$ cat src/rtl/modmul_prod_2579.sv
// ---------------------------------------------------------------------------
// modmul_prod_2579
//
// Streaming operand-product stage feeding the q = 2579 Barrett reducer.
// It accepts pairs of 12-bit residues over valid/ready, multiplies them in
// an elastic two-stage pipeline (S1: operand register, S2: product
// register), and presents each 23-bit product with its frame marker. It also
// counts products handed off within the current frame.
//
// Optional feature (compile-time macro MODMUL_PROD_2579_RANGE_CHK_EN):
//   when defined, operands >= 2579 are flagged at S1 load. An erroring beat
//   carries out_err=1 and out_prod=0, keeps its last marker, and is counted.
//   When undefined, no comparator is built and out_err is tied to 0.
//
// Ports:
//   clk        rising-edge clock
//   rst_n      asynchronous active-low reset
//   in_valid   operand pair valid
//   in_ready   stage can accept a pair (combinational)
//   in_a/in_b  operands, OW bits each
//   in_last    last pair of frame
//   out_valid  product valid
//   out_ready  downstream accepts product
//   out_prod   a*b truncated to PW bits
//   out_last   last product of frame
//   out_err    operand range violation (0 unless range check enabled)
//   prod_cnt   products handed off in the current frame (wraps silently)
// ---------------------------------------------------------------------------
`timescale 1ns/1ps

module modmul_prod_2579 #(
  parameter int unsigned OW = 12,
  parameter int unsigned PW = 23,
  parameter int unsigned CW = 16
) (
  input  logic          clk,
  input  logic          rst_n,
  input  logic          in_valid,
  output logic          in_ready,
  input  logic [OW-1:0] in_a,
  input  logic [OW-1:0] in_b,
  input  logic          in_last,
  output logic          out_valid,
  input  logic          out_ready,
  output logic [PW-1:0] out_prod,
  output logic          out_last,
  output logic          out_err,
  output logic [CW-1:0] prod_cnt
);

  // -------------------------------------------------------------------------
  // Pipeline state
  // -------------------------------------------------------------------------
  logic          s1_valid_q, s1_valid_d;
  logic [OW-1:0] s1_a_q,     s1_a_d;
  logic [OW-1:0] s1_b_q,     s1_b_d;
  logic          s1_last_q,  s1_last_d;

  logic          s2_valid_q, s2_valid_d;
  logic [PW-1:0] s2_prod_q,  s2_prod_d;
  logic          s2_last_q,  s2_last_d;

  logic [CW-1:0] cnt_q,      cnt_d;

  // Handshake / advance strobes
  logic          in_hs;
  logic          out_hs;
  logic          s2_load;
  logic [PW-1:0] prod_w;

  // S2 may load when it is empty or its current beat leaves this cycle.
  // in_ready then depends on out_ready combinationally so that releasing
  // backpressure lets a new pair in on the same edge and the chain stays full.
  assign s2_load  = s1_valid_q & (~s2_valid_q | out_ready);
  assign in_ready = ~s1_valid_q | s2_load;
  assign in_hs    = in_valid & in_ready;
  assign out_hs   = s2_valid_q & out_ready;

  // Widening both operands to PW before multiplying keeps only the low PW
  // bits of the full OW x OW product, which is exactly the truncation wanted.
  assign prod_w = PW'(s1_a_q) * PW'(s1_b_q);

`ifdef MODMUL_PROD_2579_RANGE_CHK_EN
  localparam int unsigned Q = 2579;

  logic s1_err_q, s1_err_d;
  logic s2_err_q, s2_err_d;
  logic in_err;

  assign in_err = (in_a >= OW'(Q)) | (in_b >= OW'(Q));
`endif

  // -------------------------------------------------------------------------
  // Next-state logic
  // -------------------------------------------------------------------------
  always_comb begin
    // NOTE: every signal written here gets a hold/default value first, so no
    // path through the block leaves a signal unassigned and no latch appears.
    s1_valid_d = s1_valid_q;
    s1_a_d     = s1_a_q;
    s1_b_d     = s1_b_q;
    s1_last_d  = s1_last_q;
    s2_valid_d = s2_valid_q;
    s2_prod_d  = s2_prod_q;
    s2_last_d  = s2_last_q;
    cnt_d      = cnt_q;
`ifdef MODMUL_PROD_2579_RANGE_CHK_EN
    s1_err_d   = s1_err_q;
    s2_err_d   = s2_err_q;
`endif

    // S1: a new pair overrides the "moved on" case, since both can happen
    // in one cycle when S1 hands its beat to S2 and takes the next pair.
    if (in_hs) begin
      s1_valid_d = 1'b1;
      s1_a_d     = in_a;
      s1_b_d     = in_b;
      s1_last_d  = in_last;
`ifdef MODMUL_PROD_2579_RANGE_CHK_EN
      s1_err_d   = in_err;
`endif
    end else if (s2_load) begin
      s1_valid_d = 1'b0;
    end

    // S2: same priority scheme against the output handshake.
    if (s2_load) begin
      s2_valid_d = 1'b1;
      s2_prod_d  = prod_w;
      s2_last_d  = s1_last_q;
`ifdef MODMUL_PROD_2579_RANGE_CHK_EN
      s2_err_d   = s1_err_q;
      if (s1_err_q) begin
        s2_prod_d = '0;
      end
`endif
    end else if (out_hs) begin
      s2_valid_d = 1'b0;
    end

    // Frame counter: the last beat closes the frame instead of being counted.
    if (out_hs) begin
      if (s2_last_q) begin
        cnt_d = '0;
      end else begin
        cnt_d = cnt_q + CW'(1);
      end
    end
  end

  // -------------------------------------------------------------------------
  // State registers
  // -------------------------------------------------------------------------
  // NOTE: data registers are reset along with the valid bits because
  // out_prod/out_last must read 0 out of reset, not just out_valid.
  always_ff @(posedge clk or negedge rst_n) begin
    if (!rst_n) begin
      s1_valid_q <= 1'b0;
      s1_a_q     <= '0;
      s1_b_q     <= '0;
      s1_last_q  <= 1'b0;
      s2_valid_q <= 1'b0;
      s2_prod_q  <= '0;
      s2_last_q  <= 1'b0;
      cnt_q      <= '0;
`ifdef MODMUL_PROD_2579_RANGE_CHK_EN
      s1_err_q   <= 1'b0;
      s2_err_q   <= 1'b0;
`endif
    end else begin
      // NOTE: non-blocking assignments so every register samples the values
      // from before the edge, regardless of statement order.
      s1_valid_q <= s1_valid_d;
      s1_a_q     <= s1_a_d;
      s1_b_q     <= s1_b_d;
      s1_last_q  <= s1_last_d;
      s2_valid_q <= s2_valid_d;
      s2_prod_q  <= s2_prod_d;
      s2_last_q  <= s2_last_d;
      cnt_q      <= cnt_d;
`ifdef MODMUL_PROD_2579_RANGE_CHK_EN
      s1_err_q   <= s1_err_d;
      s2_err_q   <= s2_err_d;
`endif
    end
  end

  // -------------------------------------------------------------------------
  // Outputs
  // -------------------------------------------------------------------------
  assign out_valid = s2_valid_q;
  assign out_prod  = s2_prod_q;
  assign out_last  = s2_last_q;
  assign prod_cnt  = cnt_q;

`ifdef MODMUL_PROD_2579_RANGE_CHK_EN
  assign out_err = s2_err_q;
`else
  assign out_err = 1'b0;
`endif

endmodule

$ cat config.mk
export PLATFORM = asap7
export DESIGN_NAME = modmul_prod_2579
export DESIGN_NICKNAME = d
export VERILOG_FILES = /design/src/rtl/modmul_prod_2579.sv
export SDC_FILE = /design/constraint.sdc
export NUM_CORES = 1
export LEC_CHECK = 0
export ABC_AREA = 0
export BUFFER_PORTS_ARGS = -buffer_cell BUFx4_ASAP7_75t_R
export CAP_MARGIN = 20
export CORE_MARGIN = 0.5
export CORE_UTILIZATION = 50
export CORNER = TC
export CTS_BUF_LIST = BUFx8_ASAP7_75t_R
export DETAILED_ROUTE_END_ITERATION = 8
export GPL_TIMING_DRIVEN = 0
export PLACE_DENSITY = 0.73
export SLEW_MARGIN = 0
export SYNTH_ARGS = -nofsm -noshare
export SYNTH_HDL_FRONTEND = slang
export SYNTH_SLANG_ARGS = --single-unit
$ cat constraint.sdc
# times in ps, capacitances in fF
create_clock -name clk -period 754 [get_ports clk]
set_clock_uncertainty 5 [all_clocks]
set_input_delay 75.4 -clock clk [delete_from_list [all_inputs] [get_ports clk]]
set_output_delay 75.4 -clock clk [all_outputs]
set_load 1 [all_outputs]
$ cat asap7_excerpts/config.mk
# Excerpt of asap7/config.mk
# A value set with ?= is a default, which the design's own settings replace.
export DONT_USE_CELLS          = *x1p*_ASAP7* *xp*_ASAP7*
export DONT_USE_CELLS          += SDF* ICG*
export IO_PLACER_H             ?= M4
export IO_PLACER_V             ?= M5
export MIN_ROUTING_LAYER       ?= M2
export MIN_CLK_ROUTING_LAYER   ?= M4
export MAX_ROUTING_LAYER       ?= M7
$ cat asap7_excerpts/tech.lef
# Excerpt of asap7/lef/asap7_tech_1x_201209.lef
LAYER M1
  TYPE ROUTING ;
  DIRECTION VERTICAL ;
  PITCH 0.036 ;
  WIDTH 0.018 ;
END M1
LAYER M2
  TYPE ROUTING ;
  DIRECTION HORIZONTAL ;
  WIDTH 0.018 ;
  PITCH 0.045 0.036 ;
END M2
LAYER M3
  TYPE ROUTING ;
  DIRECTION VERTICAL ;
  PITCH 0.036 ;
  WIDTH 0.018 ;
END M3
LAYER M4
  TYPE ROUTING ;
  DIRECTION HORIZONTAL ;
  PITCH 0.048 ;
  WIDTH 0.024 ;
END M4
LAYER M5
  TYPE ROUTING ;
  DIRECTION VERTICAL ;
  PITCH 0.048 ;
  WIDTH 0.024 ;
END M5
LAYER M6
  TYPE ROUTING ;
  DIRECTION HORIZONTAL ;
  PITCH 0.064 ;
  WIDTH 0.032 ;
END M6
LAYER M7
  TYPE ROUTING ;
  DIRECTION VERTICAL ;
  PITCH 0.064 ;
  WIDTH 0.032 ;
  TYPE ROUTING ;
  DIRECTION VERTICAL ;
END M7
# Excerpt of asap7/lef/asap7sc7p5t_28_R_1x_220121a.lef
SITE asap7sc7p5t
  CLASS CORE ;
  SIZE 0.054 BY 0.270 ;
END asap7sc7p5t
$ cat asap7_excerpts/setRC.tcl
# Excerpt of asap7/setRC.tcl
# kohm/um and fF/um, for estimates until the routed wires are extracted.
set_layer_rc -layer M2 -resistance 4.62311E-02 -capacitance 1.84542E-01
set_layer_rc -layer M3 -resistance 3.63251E-02 -capacitance 1.53955E-01
set_layer_rc -layer M4 -resistance 2.03083E-02 -capacitance 1.89434E-01
set_layer_rc -layer M5 -resistance 1.93005E-02 -capacitance 1.71593E-01
set_layer_rc -layer M6 -resistance 1.18619E-02 -capacitance 1.76146E-01
set_layer_rc -layer M7 -resistance 1.25311E-02 -capacitance 1.47030E-01
set_wire_rc -signal -resistance 3.23151E-02 -capacitance 1.73323E-01
set_wire_rc -clock -resistance 5.13971E-02 -capacitance 1.44549E-01
$ cat asap7_excerpts/cells.lib
/* An excerpt, not the whole library; the values are those that the flow read. It holds, for a
   selection of cell families, the type with the most instances after synthesis of the first run.
   Some cells of the worst setup path after layout of the first run are included. Some of that
   path's arcs have their delay table, with only the index points near the path's slews and loads.
   Where several tables fit an arc's edges, the slowest sets its delay; tables that set no delay on
   this path are left out. Further tables are examples, with their first few index points only.
   Units and nominal conditions, the same in each file, are given once. Other cells, attributes and
   tables are omitted. */
/* asap7/lib/NLDM/asap7sc7p5t_AO_RVT_TT_nldm_211120.lib.gz */
library (asap7sc7p5t_AO_RVT_TT_nldm_211120) {
  delay_model : table_lookup;
  capacitive_load_unit (1,ff);
  leakage_power_unit : "1pW";
  time_unit : "1ps";
  voltage_unit : "1V";
  nom_temperature : 25;
  nom_voltage : 0.7;
  operating_conditions (PVT_0P7V_25C) {
    process : 1;
    temperature : 25;
    voltage : 0.7;
  }
  lu_table_template (delay_template_7x7_x1) {
    variable_1 : input_net_transition;
    variable_2 : total_output_net_capacitance;
  }
  cell (AO221x1_ASAP7_75t_R) {
    area : 0.1458;
    pin (Y) {
      direction : output;
      function : "(A1 * A2) + (B1 * B2) + (C)";
      timing () {
        related_pin : "A1";
        timing_sense : positive_unate;
        timing_type : combinational;
        when : "(A2 * !B1 * !B2 * !C)";
        cell_rise (delay_template_7x7_x1) {
          index_1 ("20, 40, 80");
          index_2 ("0.72, 1.44, 2.88");
          values ( \
            "30.8449, 34.5372, 40.9651", \
            "37.1658, 40.8687, 47.2967", \
            "46.6769, 50.5557, 57.0052" \
          );
        }
      }
    }
    pin (A1) {
      direction : input;
      capacitance : 0.47191;
    }
    pin (A2) {
      direction : input;
      capacitance : 0.437606;
    }
    pin (B1) {
      direction : input;
      capacitance : 0.517836;
    }
    pin (B2) {
      direction : input;
      capacitance : 0.484954;
    }
    pin (C) {
      direction : input;
      capacitance : 0.481658;
    }
  }
}
/* asap7/lib/NLDM/asap7sc7p5t_INVBUF_RVT_TT_nldm_220122.lib.gz */
library (asap7sc7p5t_INVBUF_RVT_TT_nldm_211120) {
  lu_table_template (delay_template_7x7_x1) {
    variable_1 : input_net_transition;
    variable_2 : total_output_net_capacitance;
  }
  cell (INVx1_ASAP7_75t_R) {
    area : 0.04374;
    leakage_power () {
      value : 51.1588;
    }
    pin (Y) {
      direction : output;
      function : "!A";
      timing () {
        related_pin : "A";
        timing_sense : negative_unate;
        timing_type : combinational;
        cell_rise (delay_template_7x7_x1) {
          index_1 ("10, 20, 40, 80");
          index_2 ("1.44, 2.88");
          values ( \
            "11.6159, 17.3129", \
            "15.2686, 21.1646", \
            "20.6986, 28.2361", \
            "28.1233, 38.7407" \
          );
        }
      }
    }
    pin (A) {
      direction : input;
      capacitance : 0.619928;
    }
  }
}
/* asap7/lib/NLDM/asap7sc7p5t_OA_RVT_TT_nldm_211120.lib.gz */
library (asap7sc7p5t_OA_RVT_TT_nldm_211120) {
  lu_table_template (delay_template_7x7_x1) {
    variable_1 : input_net_transition;
    variable_2 : total_output_net_capacitance;
  }
  cell (OA21x2_ASAP7_75t_R) {
    area : 0.10206;
    pin (Y) {
      direction : output;
      function : "(A1 * B) + (A2 * B)";
      timing () {
        related_pin : "A2";
        timing_sense : positive_unate;
        timing_type : combinational;
        cell_fall (delay_template_7x7_x1) {
          index_1 ("10, 20, 40");
          index_2 ("1.44, 2.88");
          values ( \
            "25.1128, 28.5773", \
            "28.2634, 31.7266", \
            "34.282, 37.7652" \
          );
        }
      }
    }
    pin (A1) {
      direction : input;
      capacitance : 0.554684;
    }
    pin (A2) {
      direction : input;
      capacitance : 0.584891;
    }
    pin (B) {
      direction : input;
      capacitance : 0.572654;
    }
  }
}
/* asap7/lib/NLDM/asap7sc7p5t_SEQ_RVT_TT_nldm_220123.lib */
library (asap7sc7p5t_SEQ_RVT_TT_nldm_220123) {
  lu_table_template (delay_template_7x7) {
    variable_1 : input_net_transition;
    variable_2 : total_output_net_capacitance;
  }
  power_lut_template (passive_power_template_7x1) {
    variable_1 : input_transition_time;
  }
  cell (DFFASRHQNx1_ASAP7_75t_R) {
    area : 0.37908;
    leakage_power () {
      value : 288.555;
    }
    pin (QN) {
      direction : output;
      function : "IQN";
      timing () {
        related_pin : "CLK";
        timing_sense : non_unate;
        timing_type : rising_edge;
        cell_rise (delay_template_7x7) {
          index_1 ("10, 20");
          index_2 ("0.72, 1.44");
          values ( \
            "53.0107, 58.1956", \
            "56.3661, 61.5683" \
          );
        }
      }
    }
    pin (CLK) {
      direction : input;
      capacitance : 0.462899;
      internal_power () {
        when : "(!D * !RESETN * !SETN * !QN)";
        rise_power (passive_power_template_7x1) {
          index_1 ("5, 10");
          values ( \
            "0.267014, 0.264108" \
          );
        }
      }
    }
    pin (D) {
      direction : input;
      capacitance : 0.561679;
    }
    pin (RESETN) {
      direction : input;
      capacitance : 0.73979;
    }
    pin (SETN) {
      direction : input;
      capacitance : 1.07945;
    }
    ff (IQN,IQNN) {
      clear : "!SETN";
      clocked_on : "CLK";
      next_state : "!D";
      preset : "!RESETN";
    }
  }
}
/* asap7/lib/NLDM/asap7sc7p5t_SIMPLE_RVT_TT_nldm_211120.lib.gz */
library (asap7sc7p5t_SIMPLE_RVT_TT_nldm_211120) {
  lu_table_template (delay_template_7x7_x1) {
    variable_1 : input_net_transition;
    variable_2 : total_output_net_capacitance;
  }
  cell (FAx1_ASAP7_75t_R) {
    area : 0.20412;
    leakage_power () {
      value : 212.189;
    }
    pin (CON) {
      direction : output;
      function : "(!A * !B) + (!A * !CI) + (!B * !CI)";
      timing () {
        related_pin : "CI";
        timing_sense : negative_unate;
        timing_type : combinational;
        when : "(A * !B)";
        cell_fall (delay_template_7x7_x1) {
          index_1 ("10, 20, 40, 80");
          index_2 ("1.44, 2.88");
          values ( \
            "20.0678, 28.4641", \
            "23.1991, 31.6901", \
            "29.6789, 38.1638", \
            "38.7484, 50.0536" \
          );
        }
      }
    }
    pin (SN) {
      direction : output;
      function : "(A * B * !CI) + (A * !B * CI) + (!A * B * CI) + (!A * !B * !CI)";
    }
    pin (A) {
      direction : input;
      capacitance : 1.82696;
    }
    pin (B) {
      direction : input;
      capacitance : 1.99671;
    }
    pin (CI) {
      direction : input;
      capacitance : 1.49446;
    }
  }
  cell (NOR2x1_ASAP7_75t_R) {
    area : 0.08748;
    leakage_power () {
      value : 82.0628;
    }
    pin (Y) {
      direction : output;
      function : "(!A * !B)";
      timing () {
        related_pin : "B";
        timing_sense : negative_unate;
        timing_type : combinational;
        cell_fall (delay_template_7x7_x1) {
          index_1 ("20, 40");
          index_2 ("1.44, 2.88, 5.76");
          values ( \
            "14.8341, 19.867, 29.299", \
            "19.5744, 26.2043, 36.3938" \
          );
        }
      }
    }
    pin (A) {
      direction : input;
      capacitance : 1.00136;
    }
    pin (B) {
      direction : input;
      capacitance : 1.01718;
    }
  }
  cell (XNOR2x2_ASAP7_75t_R) {
    area : 0.16038;
    leakage_power () {
      value : 236.537;
    }
    pin (Y) {
      direction : output;
      function : "(A * B) + (!A * !B)";
      timing () {
        related_pin : "A";
        timing_sense : negative_unate;
        timing_type : combinational;
        when : "!B";
        cell_fall (delay_template_7x7_x1) {
          index_1 ("10, 20");
          index_2 ("1.44, 2.88, 5.76");
          values ( \
            "35.4331, 39.0641, 44.9863", \
            "38.5392, 42.1549, 48.0828" \
          );
        }
      }
    }
    pin (A) {
      direction : input;
      capacitance : 0.972655;
    }
    pin (B) {
      direction : input;
      capacitance : 0.940348;
    }
  }
}
Use of the excerpt's cells after synthesis of the first run.
Cells by type: INVx1 (count 190, area of all instances 8.311 um^2); NOR2x1 (count 159, area of all instances 13.909 um^2); FAx1 (count 93, area of all instances 18.983 um^2); DFFASRHQNx1 (count 67, area of all instances 25.398 um^2); XNOR2x2 (count 53, area of all instances 8.500 um^2); OA21x2 (count 23, area of all instances 2.347 um^2); AO221x1 (count 4, area of all instances 0.583 um^2); other types (30) (count 317, area of all instances 32.032 um^2); total (count 906, area of all instances 110.064 um^2).

Cell delays on the worst setup path of the routed design of the first run. With extracted wires. A load is pins plus wire; the timer also models wire resistance, so a delay can differ from the table's value at that load.

Path type: flip-flop to flip-flop. Launch clock arrival: 54.6 ps.

Arc by arc: DFFASRHQNx1 (arc CLK to QN, edge in and out rise to rise, wire delay to the input 0.0 ps, slew at the input 16.3 ps, load 0.55 fF, arc delay 53.9 ps, output arrival 108.5 ps); BUFx2 (arc A to Y, edge in and out rise to rise, wire delay to the input 0.0 ps, slew at the input 16.9 ps, load 9.05 fF, arc delay 36.7 ps, output arrival 145.2 ps); BUFx3 (arc A to Y, edge in and out rise to rise, wire delay to the input 0.4 ps, slew at the input 45.1 ps, load 11.36 fF, arc delay 40.4 ps, output arrival 185.9 ps); NOR2x1 (arc B to Y, edge in and out rise to fall, wire delay to the input 0.5 ps, slew at the input 39.4 ps, load 1.88 fF, arc delay 21.4 ps, output arrival 207.9 ps); FAx1 (arc A to SN, edge in and out fall to fall, wire delay to the input 0.1 ps, slew at the input 24.2 ps, load 2.01 fF, arc delay 67.4 ps, output arrival 275.4 ps); BUFx3 (arc A to Y, edge in and out fall to fall, wire delay to the input 0.1 ps, slew at the input 63.6 ps, load 0.83 fF, arc delay 32.2 ps, output arrival 307.8 ps); BUFx3 (arc A to Y, edge in and out fall to fall, wire delay to the input 0.1 ps, slew at the input 9.1 ps, load 1.20 fF, arc delay 17.6 ps, output arrival 325.5 ps); XOR2x2 (arc A to Y, edge in and out fall to rise, wire delay to the input 0.2 ps, slew at the input 7.5 ps, load 2.00 fF, arc delay 34.4 ps, output arrival 360.1 ps); XNOR2x2 (arc A to Y, edge in and out rise to fall, wire delay to the input 0.3 ps, slew at the input 15.3 ps, load 2.09 fF, arc delay 38.6 ps, output arrival 399.0 ps); XOR2x2 (arc B to Y, edge in and out fall to rise, wire delay to the input 0.1 ps, slew at the input 14.4 ps, load 2.21 fF, arc delay 37.7 ps, output arrival 436.8 ps); FAx1 (arc B to CON, edge in and out rise to fall, wire delay to the input 0.2 ps, slew at the input 16.8 ps, load 0.80 fF, arc delay 19.9 ps, output arrival 457.0 ps); INVx1 (arc A to Y, edge in and out fall to rise, wire delay to the input 0.1 ps, slew at the input 26.7 ps, load 1.55 fF, arc delay 17.5 ps, output arrival 474.6 ps); FAx1 (arc CI to CON, edge in and out rise to fall, wire delay to the input 0.1 ps, slew at the input 20.5 ps, load 1.96 fF, arc delay 26.4 ps, output arrival 501.1 ps); INVx1 (arc A to Y, edge in and out fall to rise, wire delay to the input 0.0 ps, slew at the input 38.4 ps, load 1.55 fF, arc delay 20.8 ps, output arrival 521.9 ps); FAx1 (arc CI to CON, edge in and out rise to fall, wire delay to the input 0.1 ps, slew at the input 23.8 ps, load 2.37 fF, arc delay 29.9 ps, output arrival 551.8 ps); MAJx2 (arc B to Y, edge in and out fall to fall, wire delay to the input 0.2 ps, slew at the input 44.5 ps, load 1.30 fF, arc delay 40.0 ps, output arrival 591.9 ps); OAI21x1 (arc A2 to Y, edge in and out fall to rise, wire delay to the input 0.1 ps, slew at the input 13.1 ps, load 3.25 fF, arc delay 22.3 ps, output arrival 614.4 ps); AO211x2 (arc A1 to Y, edge in and out rise to rise, wire delay to the input 0.3 ps, slew at the input 35.8 ps, load 3.03 fF, arc delay 40.8 ps, output arrival 655.5 ps); AO221x1 (arc B1 to Y, edge in and out rise to rise, wire delay to the input 0.4 ps, slew at the input 20.4 ps, load 1.77 fF, arc delay 32.9 ps, output arrival 688.8 ps); AO221x1 (arc A1 to Y, edge in and out rise to rise, wire delay to the input 0.1 ps, slew at the input 22.5 ps, load 1.02 fF, arc delay 33.1 ps, output arrival 722.1 ps); XNOR2x2 (arc B to Y, edge in and out rise to fall, wire delay to the input 0.1 ps, slew at the input 16.0 ps, load 1.16 fF, arc delay 36.4 ps, output arrival 758.6 ps); OA21x2 (arc A2 to Y, edge in and out fall to fall, wire delay to the input 0.2 ps, slew at the input 10.9 ps, load 0.64 fF, arc delay 23.5 ps, output arrival 782.3 ps).

Arrival: 782.3 ps. Data required time: 797.8 ps. Setup slack: 15.5 ps.

==> impl_results.md, run 1 <==
* P_leak at 92.9 nW
* Full die area at 251 um2
* Syn Inst Count at 906
* Cell mode on critical path: FAx1
* M3 routed WL at 994 um
* Clk Tree Root Cell: BUFx8
* DR WL M4 at 151 um
* P per Cell Area at 11,200 nW/um2
* Rel. slew slack at 0.453
* WL final at 1950 um
* Worst VDD drop at a little over 5 mV
* Core Area at 216 um2
* Clock-pin transition on the worst setup and hold timing paths at 16 ps
* First-pass GRT wire length at 3280 um
* Post-synthesis sequential area ratio at 0.231
* Setup TNS at 0 ps
* Final instance area at 128 um2
* Mapped cell area at 110 um2
* Max FO, Critical Path at 10
* Final hold violations at 0
* DR vias at between 7,000 and 8,000
* Avg Cell Area, Syn at 0.121 um2
* Largest net degree at the start of global routing at 68
* Most frequent cells in the layout: INVx1, NOR2x1, FAx1, BUFx4
* Starting DRT DRC Count at 181
* Remaining global-route overflow at 0
* DP HPWL at 1630 um
* Slowest stage delay, CP at 67 ps
* Final ANT Viol Nets at 0
* Vias in the first global route at 6,900
* Synthesized flop and latch total at 67
* Port bufs at 70
* WL M2 at between 700 and 800 um
* I/O pins at 72
* Worst setup path class: register to register
* Commonest non-fill, non-tap cell in the layout: INVx1
* Slew of the pin with the lowest slew margin at 175 ps
* Critical path data required time at 798 ps
* TritonRoute pass-1 iters at 6
* Die span in y at ~16 um
* Status: completed
* Fin crit share at 0.979
* Post-CTS Hold Buffers at 0
* Setup crit end kind: register
* Placement Rows at 54
* CP max-delay cell: FAx1
* DRC viols at 0
* Yosys top cell area share at 0.231
* Setup crit start kind: register
* Dpl cell area at 123 um2
* CTS Buf Count at 9
* Antenna diodes at 0
* Ys Warns at 1
* Clock sinks at 67
* Initial Utilization at 0.510
* # nets final at 1,199
* Non-Filler Instances at 1,190
* Skew-Pair Late Insertion Delay at 55 ps
* Cell taking the most area after synthesis: DFFASRHQNx1
* Routed WL per cell at 1.63 um
* Die width at 15.8 um
* Gpl congestion at around 0.57
* Clock H-tree levels at 3
* Final core utilization at 0.594
* Synthesis-to-layout area growth at 16.5%
* Crit-path cells: BUFx2, BUFx3, NOR2x1, FAx1, BUFx3, BUFx3, XOR2x2, XNOR2x2, XOR2x2, FAx1, INVx1, FAx1, INVx1, FAx1, MAJx2, OAI21x1, AO211x2, AO221x1, AO221x1, XNOR2x2, OA21x2
* Netlist cell types at 37
* Final WS setup at ~16 ps
* Via-to-Cell Ratio at 6.19
* Worst path arrival time at 782 ps
* GR Util All Layers at 0.101
* Max Slew Vio Count at 0
* Place WS at -46.3 ps
* Placed cell count at 1,150
* Final setup viols at 0
* RSZ-0062 raised after global routing: true
* Final Power at 1.43 mW
* Worst hold path class: primary input to register
* Max-cap violation count at 0
* Minimum clock period at ~740 ps
* Share of cells above drive strength 1 at 0.329
* Maximum root-to-sink buffer count at 2
* Fmax at 1.35 GHz
* Main area contributors after synthesis: DFFASRHQNx1, FAx1, NOR2x1
* Worst hold slack at 35.7 ps
* CTS tree: built
-- where the power goes --
| part | leakage [nW] | switching (mW) | internal [mW] | total (mW) |
|---|---|---|---|---|
| clock | 2.88 | 0.0458 | 0.0451 | 0.0910 |
| combinational | 78.7 | 0.573 | 0.628 | 1.20 |
| sequential | 11.3 | 0.0158 | 0.125 | 0.141 |
| total | 92.9 | 0.635 | 0.799 | 1.43 |
-- worst paths after layout --
path	start	end	slack (ps)	cells after the start
min reg2reg	out_prod[0]	out_prod[0]	54	1
min	out_ready	out_valid	36	2
max reg2reg	s1_a_q[1]	out_prod[22]	16	21
max in group asynchronous	rst_n	s1_a_q[11]	655	1
max	s1_a_q[1]	out_prod[22]	16	21
min in group asynchronous	rst_n	prod_cnt[1]	37	1
-- cells by family after synthesis --
| logic type | after synthesis | share of synthesized area |
|---|---|---|
| compound gates | 89 | 0.0857 |
| xor+xnor | 85 | 0.124 |
| fa+ha+maj | 114 | 0.198 |
| buf+inv | 241 | 0.110 |
| flops | 67 | 0.231 |
| other cells | 2 | 0.000795 |
| simple gates | 308 | 0.251 |
-- critical path, delay by kind of cell (launching register included) --
family | cells | cell delay, ps
XOR/XNOR | 4 | 147
buffers and inverters | 6 | 165
AND/OR/NAND/NOR | 1 | 21
AO/OA/AOI/OAI | 5 | 153
flip-flops | 1 | 54
adder cells (fa/ha/maj) | 5 | 184
-- layer usage --
layer | vias up | part of all wire | GRT usage
M1 | 2784 | - | -
M2 | 4202 | 0.39 | 0.251
M3 | 335 | 0.51 | 0.209
M4 | 41 | 0.078 | 0.0167
M5 | 0 | 0.017 | 0.0155
M6 | 0 | 0 | 0
M7 | - | 0 | 0
-- area by class of cell --
class / instances / area [um2]
fillers: 1187 / 87.5
multi-input cells: 596 / 72.4
flip-flops and latches: 67 / 25.4
repair buffers: 97 / 9.51
inverters: 191 / 8.41
plain buffers: 47 / 3.94
well taps: 108 / 3.15
tie cells: 68 / 2.97
clock buffers: 9 / 1.57
clock inverters: 7 / 0.831
-- sequential cells by signal, indices dropped and copies added, names as in the netlist --
signal	count
prod_cnt	16
out_prod	23
s1_valid_q	1
s1_b_q	12
out_last	1
out_valid	1
s1_last_q	1
s1_a_q	12
-- Yosys cell counts, drive strengths merged --
| cell type | count |
|---|---|
| INV | 191 |
| NOR2 | 159 |
| FA | 93 |
| DFFASRHQN | 67 |
| XNOR2 | 56 |
| BUF | 50 |
| OR2 | 40 |
| AO21 | 35 |
| NAND2 | 32 |
| XOR2 | 29 |
| OA21 | 23 |
| AND2 | 21 |
| MAJ | 21 |
| OR3 | 18 |
| AND3 | 14 |
| OR4 | 11 |
| OAI21 | 10 |
| AND4 | 7 |
| OA211 | 5 |
| AO221 | 4 |
| OR5 | 4 |
| AO32 | 3 |
| AOI21 | 3 |
| OAI22 | 2 |
| AND5 | 1 |
| AO211 | 1 |
| AOI211 | 1 |
| AOI22 | 1 |
| NOR3 | 1 |
| OA22 | 1 |
| TIEHI | 1 |
| TIELO | 1 |
-- repair_timing --
action                                  CTS  global route
pin swaps                                11            15
endpoints found under the setup margin    2             3
setup buffers                            12            15
resized for setup                         6            18
Note: power is estimated with default switching activity, not from simulation.
==> run 2, diff against run 1 <==
clock period = 660 ps   (was 754 ps; I/O delays follow)
==> run 2 against run 1 <==
  * The flow now finishes with violations (setup timing)
  * Cell area rose by 4.1%
  * Global-route usage up 0.53 points
  * Worst setup slack lost 70 ps
  * Register-to-register slack got worse by 70 ps
  * Combinational power increased by 23%
  * Sequential power up 14%
  * First-iteration DRC count down 14%
  * Count of clock-buffer cells in the layout unchanged
  * Via count up 3.3%
  * Non-clock buffer count grew 38
  * Critical path type unchanged
  * Critical endpoint unchanged
  * Highest routed layer unchanged
==> impl_results.md, run 2 (synthesis results as in run 1) <==
* Largest net degree at the start of global routing at 68 (unchanged)
* Worst setup path class: register to register (unchanged)
* Worst hold path class: primary input to async pin (was primary input to register)
* Switch Pwr at 0.743 mW (was 0.635 mW)
* Setup TNS at -288 ps (was 0 ps)
* CP Buf/Inv Count at 5 (was 6)
* Via-to-Cell Ratio at 6.20 (was 6.19)
* Clock sinks at 67 (unchanged)
* Sw frac at 0.428 (was 0.443)
* Max-cap violation count at 0 (unchanged)
* Non-Filler Instances at 1,228 (was 1,190)
* Rel. slew slack at 0.401 (was 0.453)
* Vias in the first global route at 7,139 (was 6,900)
* RSZ-0062 raised after global routing: true (unchanged)
* Worst path arrival time at 759 ps (was 782 ps)
* Most frequent cells in the layout: INVx1, NOR2x1, FAx1, BUFx4 (unchanged)
* Final Power at 1.73 mW (was 1.43 mW)
* DP HPWL at 1620 um (was 1630 um)
* Setup crit start kind: register (unchanged)
* TritonRoute pass-1 iters at 4 (was 6)
* Gpl congestion at 0.575 (was 0.573)
* Failing checks: setup timing
* DRC viols at 0 (unchanged)
* Routed WL per cell at 1.64 um (was 1.63 um)
* Skew-Pair Late Insertion Delay at 55 ps (about the same)
* CTS Buf Count at 9 (unchanged)
* Remaining global-route overflow at 0 (unchanged)
* Die width at 15.8 um (unchanged)
* Dpl cell area at 124 um2 (was 123 um2)
* Initial Utilization at 0.510 (unchanged)
* # nets final at 1,237 (was 1,199)
* CP max-delay cell: DFFASRHQNx1 (was FAx1)
* Cell mode on critical path: FAx1 (unchanged)
* Full die area at 251 um2 (unchanged)
* Worst VDD drop at 7.67 mV (was 5.17 mV)
* Clock share of power at 0.060 (was 0.063)
* DR vias at 7,608 (was 7,362)
* Clock-pin transition on the worst setup and hold timing paths at 17 ps (was 16 ps)
* Clock H-tree levels at 3 (unchanged)
* Fin crit share at 1.08 (was 0.979)
* Post-CTS Hold Buffers at 0 (unchanged)
* Port bufs at 70 (unchanged)
* Delay-heaviest family, CP: adder cells (unchanged)
* Final setup viols at 9 (was 0)
* P_leak at 101 nW (was 92.9 nW)
* First-pass GRT wire length at 3430 um (was 3280 um)
* Share of cells above drive strength 1 at 0.354 (was 0.329)
* Setup crit end kind: register (unchanged)
* Final ANT Viol Nets at 0 (unchanged)
* Clk Tree Root Cell: BUFx8 (unchanged)
* GR Util All Layers at 0.106 (was 0.101)
* Final instance area at 133 um2 (was 128 um2)
* Final WS setup at -54.8 ps (was 15.5 ps)
* Minimum clock period at 715 ps (was 738 ps)
* WL final at 2020 um (was 1950 um)
* Max FO, Critical Path at 4 (was 10)
* Starting DRT DRC Count at 156 (was 181)
* Internal power at 0.992 mW (was 0.799 mW)
* Slew of the pin with the lowest slew margin at 192 ps (was 175 ps)
* CTS tree: built (unchanged)
* Synthesis-to-layout area growth at 21.2% (was 16.5%)
* Final hold violations at 0 (unchanged)
* Combinational power share at 0.847 (was 0.838)
* Commonest non-fill, non-tap cell in the layout: INVx1 (unchanged)
* Die span in y at 15.8 um (unchanged)
* Antenna diodes at 0 (unchanged)
* Sequential power share at 0.093 (was 0.098)
* P per Cell Area at 13,000 nW/um2 (was 11,200 nW/um2)
* Slowest stage delay, CP at 71 ps (was 67 ps)
* Core Area at 216 um2 (unchanged)
* Critical path data required time at 704 ps (was 798 ps)
* I/O pins at 72 (unchanged)
* Status: complete, but fails checks (was completed)
* Fmax at 1.40 GHz (was 1.35 GHz)
* Placed cell count at 1,150 (unchanged)
* Number of flip-flops in the largest register at 23 (unchanged)
* Crit-path cells: BUFx6f, OR2x2, FAx1, FAx1, INVx1, FAx1, INVx1, FAx1, INVx1, FAx1, BUFx3, XOR2x2, AND4x1, AO211x2, AO221x1, AO221x1, XNOR2x2, OA21x2 (was BUFx2, BUFx3, NOR2x1, FAx1, BUFx3, BUFx3, XOR2x2, XNOR2x2, XOR2x2, FAx1, INVx1, FAx1, INVx1, FAx1, MAJx2, OAI21x1, AO211x2, AO221x1, AO221x1, XNOR2x2, OA21x2)
* Placement Rows at 54 (unchanged)
* Max Slew Vio Count at 0 (unchanged)
* Maximum root-to-sink buffer count at 2 (unchanged)
[run 2: cell count changes in the layout (fill, tap and decap cells not counted), sizes merged]
cell	previous run	this run
BUF	153	191
[run 2: path summary, 6_finish.rpt]
kind | endpoint | slack, ps | cells past startpoint | start
hold reg to reg | out_prod[0] | 54 | 1 | out_prod[0]
hold / removal | prod_cnt[1] | 22 | 1 | rst_n
min in group clk | out_valid | 27 | 2 | out_ready
setup / recovery | out_prod[22] | -55 | 18 | s1_b_q[8]
max in group asynchronous | s1_a_q[4] | 568 | 1 | rst_n
setup reg to reg | out_prod[22] | -55 | 18 | s1_b_q[8]
[run 2: timing repair]
action,CTS,global route
endpoints found under the hold margin,0,0
setup buffers,53,10
endpoints found under the setup margin,12,11
pin swaps,41,20
resized for setup,41,2
[run 2: layout make-up]
type                            count  area, um2
Fill cell                        1147       82.3
Multi-Input combinational cell    596       72.6
Sequential cell                    67       25.4
Timing Repair Buffer              132       13.0
Inverter                          191       8.41
Buffer                             50       5.55
Tap cell                          108       3.15
Tie cell                           68       2.97
Clock buffer                        9       1.57
Clock inverter                      7      0.831
[run 2: power by group through the flow]
stage / Clock [mW] / Sequential [mW] / Combinational (mW)
after floorplan: 0 / 0.163 / 1.15
after CTS: 0.106 / 0.161 / 1.44
after global placement: 0 / 0.165 / 1.27
after detailed placement: 0 / 0.166 / 1.28
after global routing: 0.110 / 0.163 / 1.54
final: 0.104 / 0.161 / 1.47
[run 2: through the flow]
stage                     hold slack [ps]  worst slack [ps]   util
after global routing                 25.1             -79.1  0.619
after floorplan                      39.8             -54.9      -
after detailed placement             53.9              -122  0.574
after global placement               52.1              -117  0.574
after CTS                            24.6             -49.6  0.615
final                                21.7             -54.8  0.619
[run 2: layer usage]
layer	global-route usage	vias to the layer above	routed length, um
M7	0	-	0
M6	0	0	0
M5	0.0163	0	32
M4	0.0202	33	190
M3	0.220	445	1050
M2	0.262	4272	749
M1	-	2858	-
==> run 3, diff against run 2 <==
ABC_AREA = 1   (was 0)
==> run 3 against run 2 <==
  * The flow still finishes with violations (setup timing)
  * Largest cell class unchanged
  * Combinational power grew 4%
  * Cell area grew 0.44%
  * Sequential share of layout area fell by 0.083 points
  * Largest power group unchanged
  * Count of clock-buffer cells in the layout increased by 1
  * Worst hold slack lost 0.30 ps
  * Via count shrank 0.67%
  * Register-to-register slack improved by 27 ps
==> impl_results.md, run 3 <==
* Max-cap violation count at 0 (unchanged)
* Port bufs at 70 (unchanged)
* Die span in y at 15.9 um (was 15.8 um)
* Failing checks: setup timing (unchanged)
* Synth Flop Type: DFFASRHQNx1 (unchanged)
* Full die area at 251 um2 (about the same)
* R2r startpoint: s1_b_q[3] (was s1_b_q[8])
* Non-Filler Instances at 1,261 (was 1,228)
* Dpl cell area at 124 um2 (about the same)
* Netlist cell types at 41 (was 37)
* Initial Utilization at 0.512 (was 0.510)
* Final WS setup at -27.7 ps (was -54.8 ps)
* Status: complete, but fails checks (unchanged)
* Fill cells at 1,122 (was 1,147)
* RSZ-0062 raised after global routing: true (unchanged)
* Clock-pin transition on the worst setup and hold timing paths at 15 ps (was 17 ps)
* Post-CTS Hold Buffers at 0 (unchanged)
* Final hold violations at 0 (unchanged)
* Final instance area at 134 um2 (was 133 um2)
* Top post-synthesis cells by count: INVx1, NOR2x1, FAx1 (unchanged)
* Mapped cell area at 110 um2 (about the same)
* Rel. slew slack at 0.296 (was 0.401)
* Worst hold path class: primary input to async pin (unchanged)
* P_leak at 98.8 nW (was 101 nW)
* Asr flop ratio synth at 1.00 (unchanged)
* Gpl congestion at 0.560 (was 0.575)
* M3 routed WL at 1060 um (was 1050 um)
* Clock sinks at 67 (unchanged)
* Cell with the most instances after synthesis: INVx1 (unchanged)
* Max FO, Critical Path at 4 (unchanged)
* Routed WL per cell at 1.61 um (was 1.64 um)
* Via-to-Cell Ratio at 5.99 (was 6.20)
* Clk Tree Root Cell: BUFx8 (unchanged)
* Ys Warns at 1 (unchanged)
* Final ANT Viol Nets at 0 (unchanged)
* Largest net degree at the start of global routing at 68 (unchanged)
* CTS tree: built (unchanged)
* Main area contributors after synthesis: DFFASRHQNx1, FAx1, NOR2x1 (unchanged)
* P per Cell Area at 13,400 nW/um2 (was 13,000 nW/um2)
* Core Area at 216 um2 (unchanged)
* WL final at 2030 um (was 2020 um)
* WL M2 at 722 um (was 749 um)
* Synthesis-to-layout area growth at 21.4% (was 21.2%)
* Worst reg-to-reg path cell count at 20 (was 18)
* Antenna diodes at 0 (unchanged)
* Post-synthesis sequential area ratio at 0.230 (was 0.231)
* DRC viols at 0 (unchanged)
* Setup crit end kind: register (unchanged)
* CTS Buf Count at 9 (unchanged)
* Worst setup path start: s1_b_q[3] (was s1_b_q[8])
* Final setup viols at 9 (unchanged)
* DP HPWL at 1610 um (was 1620 um)
* Yosys top cell area share at 0.230 (was 0.231)
* Number of flip-flops in the largest register at 23 (unchanged)
* Maximum root-to-sink buffer count at 2 (unchanged)
* Setup crit start kind: register (unchanged)
* Fin crit share at 1.04 (was 1.08)
* Max Slew Vio Count at 0 (unchanged)
* I/O pins at 72 (unchanged)
* Skew-Pair Late Insertion Delay at 54 ps (was 55 ps)
* Minimum clock period at 688 ps (was 715 ps)
* Vias in the first global route at 7,411 (was 7,139)
* Slew of the pin with the lowest slew margin at 225 ps (was 192 ps)
* Most frequent cells in the layout: INVx1, NOR2x1, FAx1, AO21x1, BUFx4 (was INVx1, NOR2x1, FAx1, BUFx4)
* Commonest non-fill, non-tap cell in the layout: INVx1 (unchanged)
* TritonRoute pass-1 iters at 4 (unchanged)
* Remaining global-route overflow at 0 (unchanged)
* Die width at 15.9 um (was 15.8 um)
* Worst setup path class: register to register (unchanged)
* GR Util All Layers at 0.107 (was 0.106)
* Worst hold slack at 21.4 ps (was 21.7 ps)
* Cell taking the most area after synthesis: DFFASRHQNx1 (unchanged)
* Starting DRT DRC Count at 231 (was 156)
* Critical path data required time at 691 ps (was 704 ps)
* Worst VDD drop at 6.66 mV (was 7.67 mV)
* Synthesized flop and latch total at 67 (unchanged)
* DR vias at 7,557 (was 7,608)
* Syn Inst Count at 934 (was 906)
* First-pass GRT wire length at 3430 um (about the same)
* Worst path arrival time at 719 ps (was 759 ps)
* Fmax at 1.45 GHz (was 1.40 GHz)
* Share of cells above drive strength 1 at 0.305 (was 0.354)
* # nets final at 1,271 (was 1,237)
* Placement Rows at 54 (unchanged)
* Placed cell count at 1,178 (was 1,150)
* DR WL M4 at 202 um (was 190 um)
* Clock H-tree levels at 3 (unchanged)
* Avg Cell Area, Syn at 0.118 um2 (was 0.121 um2)
## run 3: layer usage
| metal | GRT usage | up-vias | part of all wire |
|---|---|---|---|
| M2 | 0.252 | 4223 | 0.36 |
| M5 | 0.0214 | 0 | 0.022 |
| M3 | 0.224 | 385 | 0.52 |
| M1 | - | 2898 | - |
| M4 | 0.0229 | 51 | 0.099 |
| M7 | 0 | - | 0 |
| M6 | 0 | 0 | 0 |
## run 3: power by group
| group | total [mW] | switching, mW | internal (mW) |
|---|---|---|---|
| combinational | 1.53 | 0.709 | 0.821 |
| sequential | 0.166 | 0.0176 | 0.149 |
| clock | 0.101 | 0.0465 | 0.0541 |
## run 3: area by class of cell
type | count | area, um2 | area share
buffer | 36 | 3.78 | 0.0282
clock buffer | 10 | 1.75 | 0.0131
clock inverter | 5 | 0.365 | 0.00272
inverter | 232 | 10.5 | 0.0785
multi-input combinational | 597 | 72.4 | 0.540
sequential | 67 | 25.4 | 0.190
tap | 108 | 3.15 | 0.0235
tie | 68 | 2.97 | 0.0222
timing repair buffer | 138 | 13.6 | 0.102
## run 3: stage by stage
step / TNS [ps] / total power, mW / utilization / setup slack [ps]
after floorplan: -0.752 / 1.34 / - / -0.752
after detailed placement: -505 / 1.47 / 0.574 / -74.6
after global routing: -370 / 1.88 / 0.621 / -50.0
after global placement: -408 / 1.45 / 0.574 / -66.7
after CTS: -110 / 1.75 / 0.613 / -20.9
final: -128 / 1.80 / 0.621 / -27.7
## run 3: worst max-delay path: stages, from the launching register on
cell	delay, ps
DFFASRHQNx1	66
BUFx6f	28
INVx6	9
BUFx6f	17
NAND2x1	12
FAx1	52
INVx1	20
FAx1	59
FAx1	62
INVx1	22
FAx1	45
INVx1	20
FAx1	64
XOR2x2	46
AOI21x1	16
OAI21x1	19
AOI21x1	19
INVx1	10
AO21x1	22
XOR2x2	32
AO21x1	17
## run 3: logic make-up (layout without fill, tap and decap cells)
| kind of cell | after synthesis | count (layout) | share of synthesized area |
|---|---|---|---|
| and+or+nand+nor | 312 | 312 | 0.262 |
| other | 2 | 68 | 0.000793 |
| xor gates and xnor gates | 75 | 75 | 0.110 |
| buffers and inverters | 268 | 421 | 0.119 |
| adders and majority gates | 93 | 93 | 0.172 |
| DFF | 67 | 67 | 0.230 |
| AOI/OAI and AO/OA | 117 | 117 | 0.107 |
## run 3: path summary, 6_finish.rpt
| check | endpoint | slack [ps] |
|---|---|---|
| min in group clk | s1_valid_q | 34 |
| min | out_prod[17] | 21 |
| max in group asynchronous | s1_a_q[9] | 558 |
| max | out_prod[19] | -28 |
| max reg2reg | out_prod[19] | -28 |
| min reg2reg | out_prod[0] | 51 |
## run 3: repair_timing
action,4_1_cts,5_1_grt
setup buffers,54,14
gates resized for setup,48,16
gates cloned,0,0
endpoints found under the setup margin,11,11
pin swaps,46,36
